`src/rtl/dmem_responder.sv`:
```
// dmem_responder: fixed-latency data-memory target for the EX/MEM load/store request, with stall and ack/err.
module dmem_responder #(
  parameter int DEPTH_WORDS = 64,
  parameter int LATENCY = 2
) (
  input  logic        clk,
  input  logic        rst,
  input  logic        rd_en,
  input  logic        wr_en,
  input  logic [31:0] addr,
  input  logic [31:0] wdata,
  output logic [31:0] rdata,
  output logic        ack,
  output logic        err,
  output logic        stall
);
  localparam int AW = $clog2(DEPTH_WORDS);
  localparam int CW = $clog2(LATENCY + 1);
  typedef enum logic [1:0] {S_IDLE, S_WAIT, S_RESP} state_t;
  state_t r_state, w_next;
  logic [CW-1:0] r_cnt;
  logic          r_wr, r_err;
  logic [AW-1:0] r_idx;
  logic [31:0]   r_wdata, r_rdata;
  logic [31:0]   r_mem [DEPTH_WORDS];
  logic          w_req, w_done, w_unused;
  assign w_req    = rd_en | wr_en;
  assign w_done   = r_state == S_WAIT && r_cnt == CW'(1);
  assign rdata    = r_rdata;
  assign w_unused = ^{addr[31:2+AW]};
  always_comb begin
    w_next = r_state == S_IDLE ? (w_req ? S_WAIT : S_IDLE) :
             r_state == S_WAIT ? (w_done ? S_RESP : S_WAIT) : S_IDLE;
    stall  = r_state == S_IDLE ? w_req : r_state == S_WAIT;
    ack    = r_state == S_RESP;
    err    = ack & r_err;
  end
  always_ff @(posedge clk or posedge rst)
    if (rst) r_state <= S_IDLE;
    else r_state <= w_next;
  // request is latched at acceptance so the initiator's held inputs are ignored while waiting
  always_ff @(posedge clk or posedge rst)
    if (rst) begin
      r_cnt   <= '0;
      r_wr    <= 1'b0;
      r_err   <= 1'b0;
      r_idx   <= '0;
      r_wdata <= '0;
      r_rdata <= '0;
    end else begin
      if (r_state == S_IDLE && w_req) begin
        r_cnt   <= CW'(LATENCY);
        r_wr    <= wr_en;
        r_err   <= addr[1:0] != 2'b00 || (rd_en && wr_en);
        r_idx   <= addr[2 +: AW];
        r_wdata <= wdata;
      end else if (r_state == S_WAIT) r_cnt <= r_cnt - CW'(1);
      if (w_done && (r_err || !r_wr)) r_rdata <= r_err ? 32'h0 : r_mem[r_idx];
    end
  always_ff @(posedge clk)
    if (w_done && r_wr && !r_err) r_mem[r_idx] <= r_wdata;
endmodule

```
`config.mk`:
```
export PLATFORM = ihp-sg13g2
export DESIGN_NAME = dmem_responder
export DESIGN_NICKNAME = d
export VERILOG_FILES = /design/src/rtl/dmem_responder.sv
export SDC_FILE = /design/constraint.sdc
export NUM_CORES = 2
export LEC_CHECK = 0
export CORE_MARGIN = 24
export CORE_UTILIZATION = 67
export CTS_CLUSTER_DIAMETER = 150
export DETAILED_ROUTE_END_ITERATION = 8
export DONT_BUFFER_PORTS = 1
export HOLD_SLACK_MARGIN = 0.12
export PLACE_DENSITY = 0.85
export SYNTH_ARGS = -nofsm -noshare
export SYNTH_HDL_FRONTEND = slang
export SYNTH_SLANG_ARGS = --single-unit
```
`constraint.sdc`:
```
create_clock -name clk -period 5.3 [get_ports clk]
set_clock_uncertainty 0.2 [all_clocks]
set_input_delay 0.265 -clock clk [delete_from_list [all_inputs] [get_ports clk]]
set_output_delay 0.265 -clock clk [all_outputs]
set_load 0.02 [all_outputs]
```
# After elaboration in Yosys (flattened, before gate mapping)
# Memory sizes are Yosys's and may differ from the RTL's.
# Cells that the tools add are included.
# classes
addsub	1
n_eq_ne	3
mux	10
n_bitwise	2
n_reduce_logical	13
# op_table
cell	n
32-bit two-way mux	1
2-bit two-way mux	5
1-bit logical AND	6
2-bit by 1-bit == test with 1-bit output (second input constant)	2
1-bit two-way mux	4
2-bit nonzero test	2
2-bit == test (second input constant)	1
1-bit zero test	2
2-bit zero test	1
1-bit logical OR	2
2-bit by 1-bit subtractor with 2-bit output (second input constant)	1
1-bit AND	1
1-bit bitwise OR	1
# word_totals
ff_bits	76
ram_bits	2048
inputBits	68
output_inout_bits	35
memories	1
# mem_list
name	depth	width	read_ports	rd_ports_with_merged_regs	write_ports	line	rtl
r_mem	64	32	1	0	1	25	logic [31:0] r_mem [DEPTH_WORDS];

# Longest topological paths before layout
# depth
word_depth	6
mapped_depth	12

# Worst setup path after synthesis
# No wires, ideal clock.
# synth_timing
kind	register to register
startpoint	register r_idx[0]
endpoint	register r_rdata[19], in the netlist rdata[19]
setup_time_ns	0.127
t_arrival_ns	1.271
t_required_ns	4.973
setup_slack_ns	3.702
stages_incl_launch_ff	9
path_buffers	4
cell_sequence	dfrbpq_1 > buf_8 > buf_8 > buf_4 > buf_2 > mux4_1 > a221oi_1 > and4_1 > a21oi_1
# synth_between
elab_chain_cells	2
# synth_rtl
item	line	rtl
start: declaration	23	logic [AW-1:0] r_idx;
start signal: assignment	55	r_idx <= addr[2 +: AW];
memory read 64 x 32 bit	n/a	
32-bit two-way mux	58	if (w_done && (r_err || !r_wr)) r_rdata <= r_err ? 32'h0 : r_mem[r_idx];
end signal: assignment	58	
end: declaration	24	logic [31:0] r_wdata, r_rdata;
# No other way between the ends.
# A chain may end at the register's enable or synchronous reset.

# Worst setup path in the final report
# layout_timing
startpoint	register r_idx[1]
endpoint	memory r_mem[28][26]
# layout_lines
item	line
end: declaration	25
# Straight into the memory's write port.

==> results by group <==
Outcome
  • Status: finished with violations
  • Failing checks: max-fanout violations

Power
  • Pleak: 5370 nW
  • Max VDD drop: 4740 uV
  • Tot Pwr: 49.5 mW
  • Power Density: 233 mW/mm^2

Global routing
  • GRT busiest layer: Metal2
  • Vias in the first global route: 70500
  • Congestion Overflow GR: 0
  • Pin count of the biggest net entering global routing: 17
  • Gr usage total: 17.6%
  • Metal2 Usage GRT: 41.0%
  • First-pass GRT wire length: 645000 microns
  • GR Metal4 Demand/Resource: 2.52%
  • Initial antenna violation count: 7
  • Metal3 GRT Util: 28.0%

Routing
  • Post-route DRC violation count: 0
  • DR vias: 71300
  • Post-Route WL: 462000 microns
  • Vias/cell: 7.14
  • WL/cell: 46.2 microns
  • Metal2 WL: 213000 microns
  • First-pass DRT Iterations: 6
  • WL Metal4: 42900 microns
  • DR WL Metal3: 203000 microns
  • Antenna-violating nets left: 0
  • Initial drt markers: 6565

Place
  • RePlAce Congestion: 0.509
  • HPWL Detailed: 328000 microns
  • Placed Area: 0.192 sq mm
  • Number of buffers added on ports: 0

Floorplanning
  • Row count: 137
  • Starting Density: 67.5%
  • Core outline area: 0.270 sq mm
  • Die X: 570 microns
  • DIE HEIGHT: 570 microns
  • Die area: 0.325 sq mm
  • Tapcells: 0
  • I/O pin cnt: 103

Layout
  • Nets: 10000
  • Final Cell Area: 0.213 sq mm
  • Area grow syn2layout: 16.5%
  • Share of post-route cells with drive strength above 1: 4.37%

Synth
  • Post-Syn Area: 0.183 sq mm
  • Yosys cell types: 38
  • Top cells by area, synth: dfrbpq_1 (57%), mux2_1 (24%), buf_8 (3.8%)
  • Sequential area share after synthesis: 57.0%
  • Yosys top cell by area: dfrbpq_1
  • Synthesized instance count: 7160
  • Top FF cell, synth: dfrbpq_1
  • Synthesis-stage register bit count: 2124
  • Share of the synthesized area in the top cell type: 57.0%
  • Post-Syn Area per Cell: 25.5 sq um
  • Yosys warnings: 1

Critical path
  • Startpoint Class: register
  • CP Capture Type: register
  • Crit path kind: register to register
  • Crit-path max FO: 8
  • Slowest cell on the critical path: nor2_1
  • Crit path largest cell delay: 950 ps
  • Crit path DAT: 3840 ps
  • Worst Path Required: 5420 ps
  • Cell-by-cell trace of the critical path: buf_1 > buf_1 > nor2_2 > and2_1 > nand3_1 > nor2_1 > buf_2 > buf_2 > mux2_1

Clock tree
  • CTS Buffer Depth: 4
  • Skew-Pair Late Insertion Delay: 450 ps
  • # clock sinks: 2124
  • CTS tree: done
  • Postcts setup bufs: 0
  • Clock Root Buffer: buf_16
  • Total CTS buffers: 347
  • H-Tree Depth: 6
  • Clk pin slew, worst setup/hold paths: 20 ps

STA
  • Minimum clock period: 3720 ps
  • Fmax: 269 MHz
  • Final Hold Fails: 0
  • Final setup viols: 0
  • Setup TNS: 0 ps
  • Max-fanout violation count: 2
  • Slew Viols, Final: 0
  • Worst slew pin tran: 1210 ps
  • Relative slew slack: 51.9%
  • RSZ-0062 raised after global routing: false
  • Tcrit/Tclk final: 70.2%

Flow run
  • Max cap viols: 0

Hold path
  • Hold Path Class: register to register
## through the flow
stage	utilization (%)	hold slack, ps	setup slack [ps]	instances
2_1_floorplan	-	96.7	3310	9207
6_report	78.7	115	1580	9981
4_1_cts	78.7	120	1750	9975
3_5_place_dp	71.1	107	1760	9391
5_1_grt	78.7	122	1520	9981
3_3_place_gp	71.1	100	1770	9391
## critical path: cells and delay by family, from the launching register on
kind,cells,cell delay [ps]
and+or+nand+nor,4,1810
buffers and inverters,4,1080
DFF,1,290
muxes,1,220
## per-layer routing
layer / vias to the layer above / part of all wire, %
Metal2: 34900 / 46
Metal4: 239 / 9.3
Metal1: 31700 / -
Metal5: - / 0.63
Metal3: 4471 / 44
## cell families after synthesis
kind of cell | count (synthesis) | share of synthesized area [%]
other | 1 | 0.00398
xor gates and xnor gates | 1 | 0.00795
muxes | 2562 | 27.0
DFF | 2124 | 57.0
buffers and inverters | 887 | 7.20
AOI/OAI and AO/OA | 1078 | 6.41
and+or+nand+nor | 507 | 2.34
## flip-flops by register name, summed over array words and instances (netlist names)
name / cells
r_state: 2
r_cnt: 2
r_wr: 1
r_mem: 2048
rdata: 32
r_err: 1
r_wdata: 32
r_idx: 6
## final timing paths
path	from	endpoint	slack [ps]	cells after the start
max	r_idx[1]	r_mem[28][26]	1580	9
min	r_mem[58][21]	r_mem[58][21]	110	1
max reg2reg	r_idx[1]	r_mem[28][26]	1580	9
min reg2reg	r_mem[58][21]	r_mem[58][21]	110	1
max in group asynchronous	rst	r_wdata[17]	3440	4
min in group asynchronous	rst	rdata[31]	390	1
## layout make-up
type                       instances  area, sq um
sequential                      2124       104000
clock buffer                     377        17100
multi-input combinational       4148        65300
clock inverter                     1         10.9
tie                             2048        14900
timing repair buffer            1256        11100
antenna                            6         32.7
fill                            8961        57600
inverter                          21          123
## synthesized netlist by cell type (all sizes together), types with 15 or more instances
master,n
a21o,21
a21oi,201
a221oi,211
a22oi,392
and2,29
buf,866
dfrbpq,2124
inv,21
mux2,2421
mux4,141
nand2,133
nand2b,44
nand3,51
nor2,153
nor2b,15
nor3,29
nor4,16
o21ai,253
## power breakdown
part | switching [mW] | internal (mW) | total (mW)
combinational | 7.00 | 3.58 | 10.6
sequential | 0.577 | 22.9 | 23.5
clock | 5.12 | 10.3 | 15.5
## cell usage in the layout, fill, tap and decap left out, types with 18 or more instances in the layout
cell,n
mux2_1,2418
dfrbpq_1,2124
tiehi,2048
buf_1,1016
a22oi_1,392
buf_16,377
o21ai_1,253
a221oi_1,211
dlygate4sd3_1,206
a21oi_1,201
nor2_1,150
mux4_1,141
nand2_1,128
nand3_1,51
nand2b_1,44
buf_2,31
and2_1,29
nor3_1,22
a21o_1,21
inv_1,18
## timing repair
item | 4_1_cts | 5_1_grt
hold buffers | 206 | 0
resized for setup | 0 | 0
endpoints found under the hold margin | 168 | 0
Power figures use the tool's default switching activity.
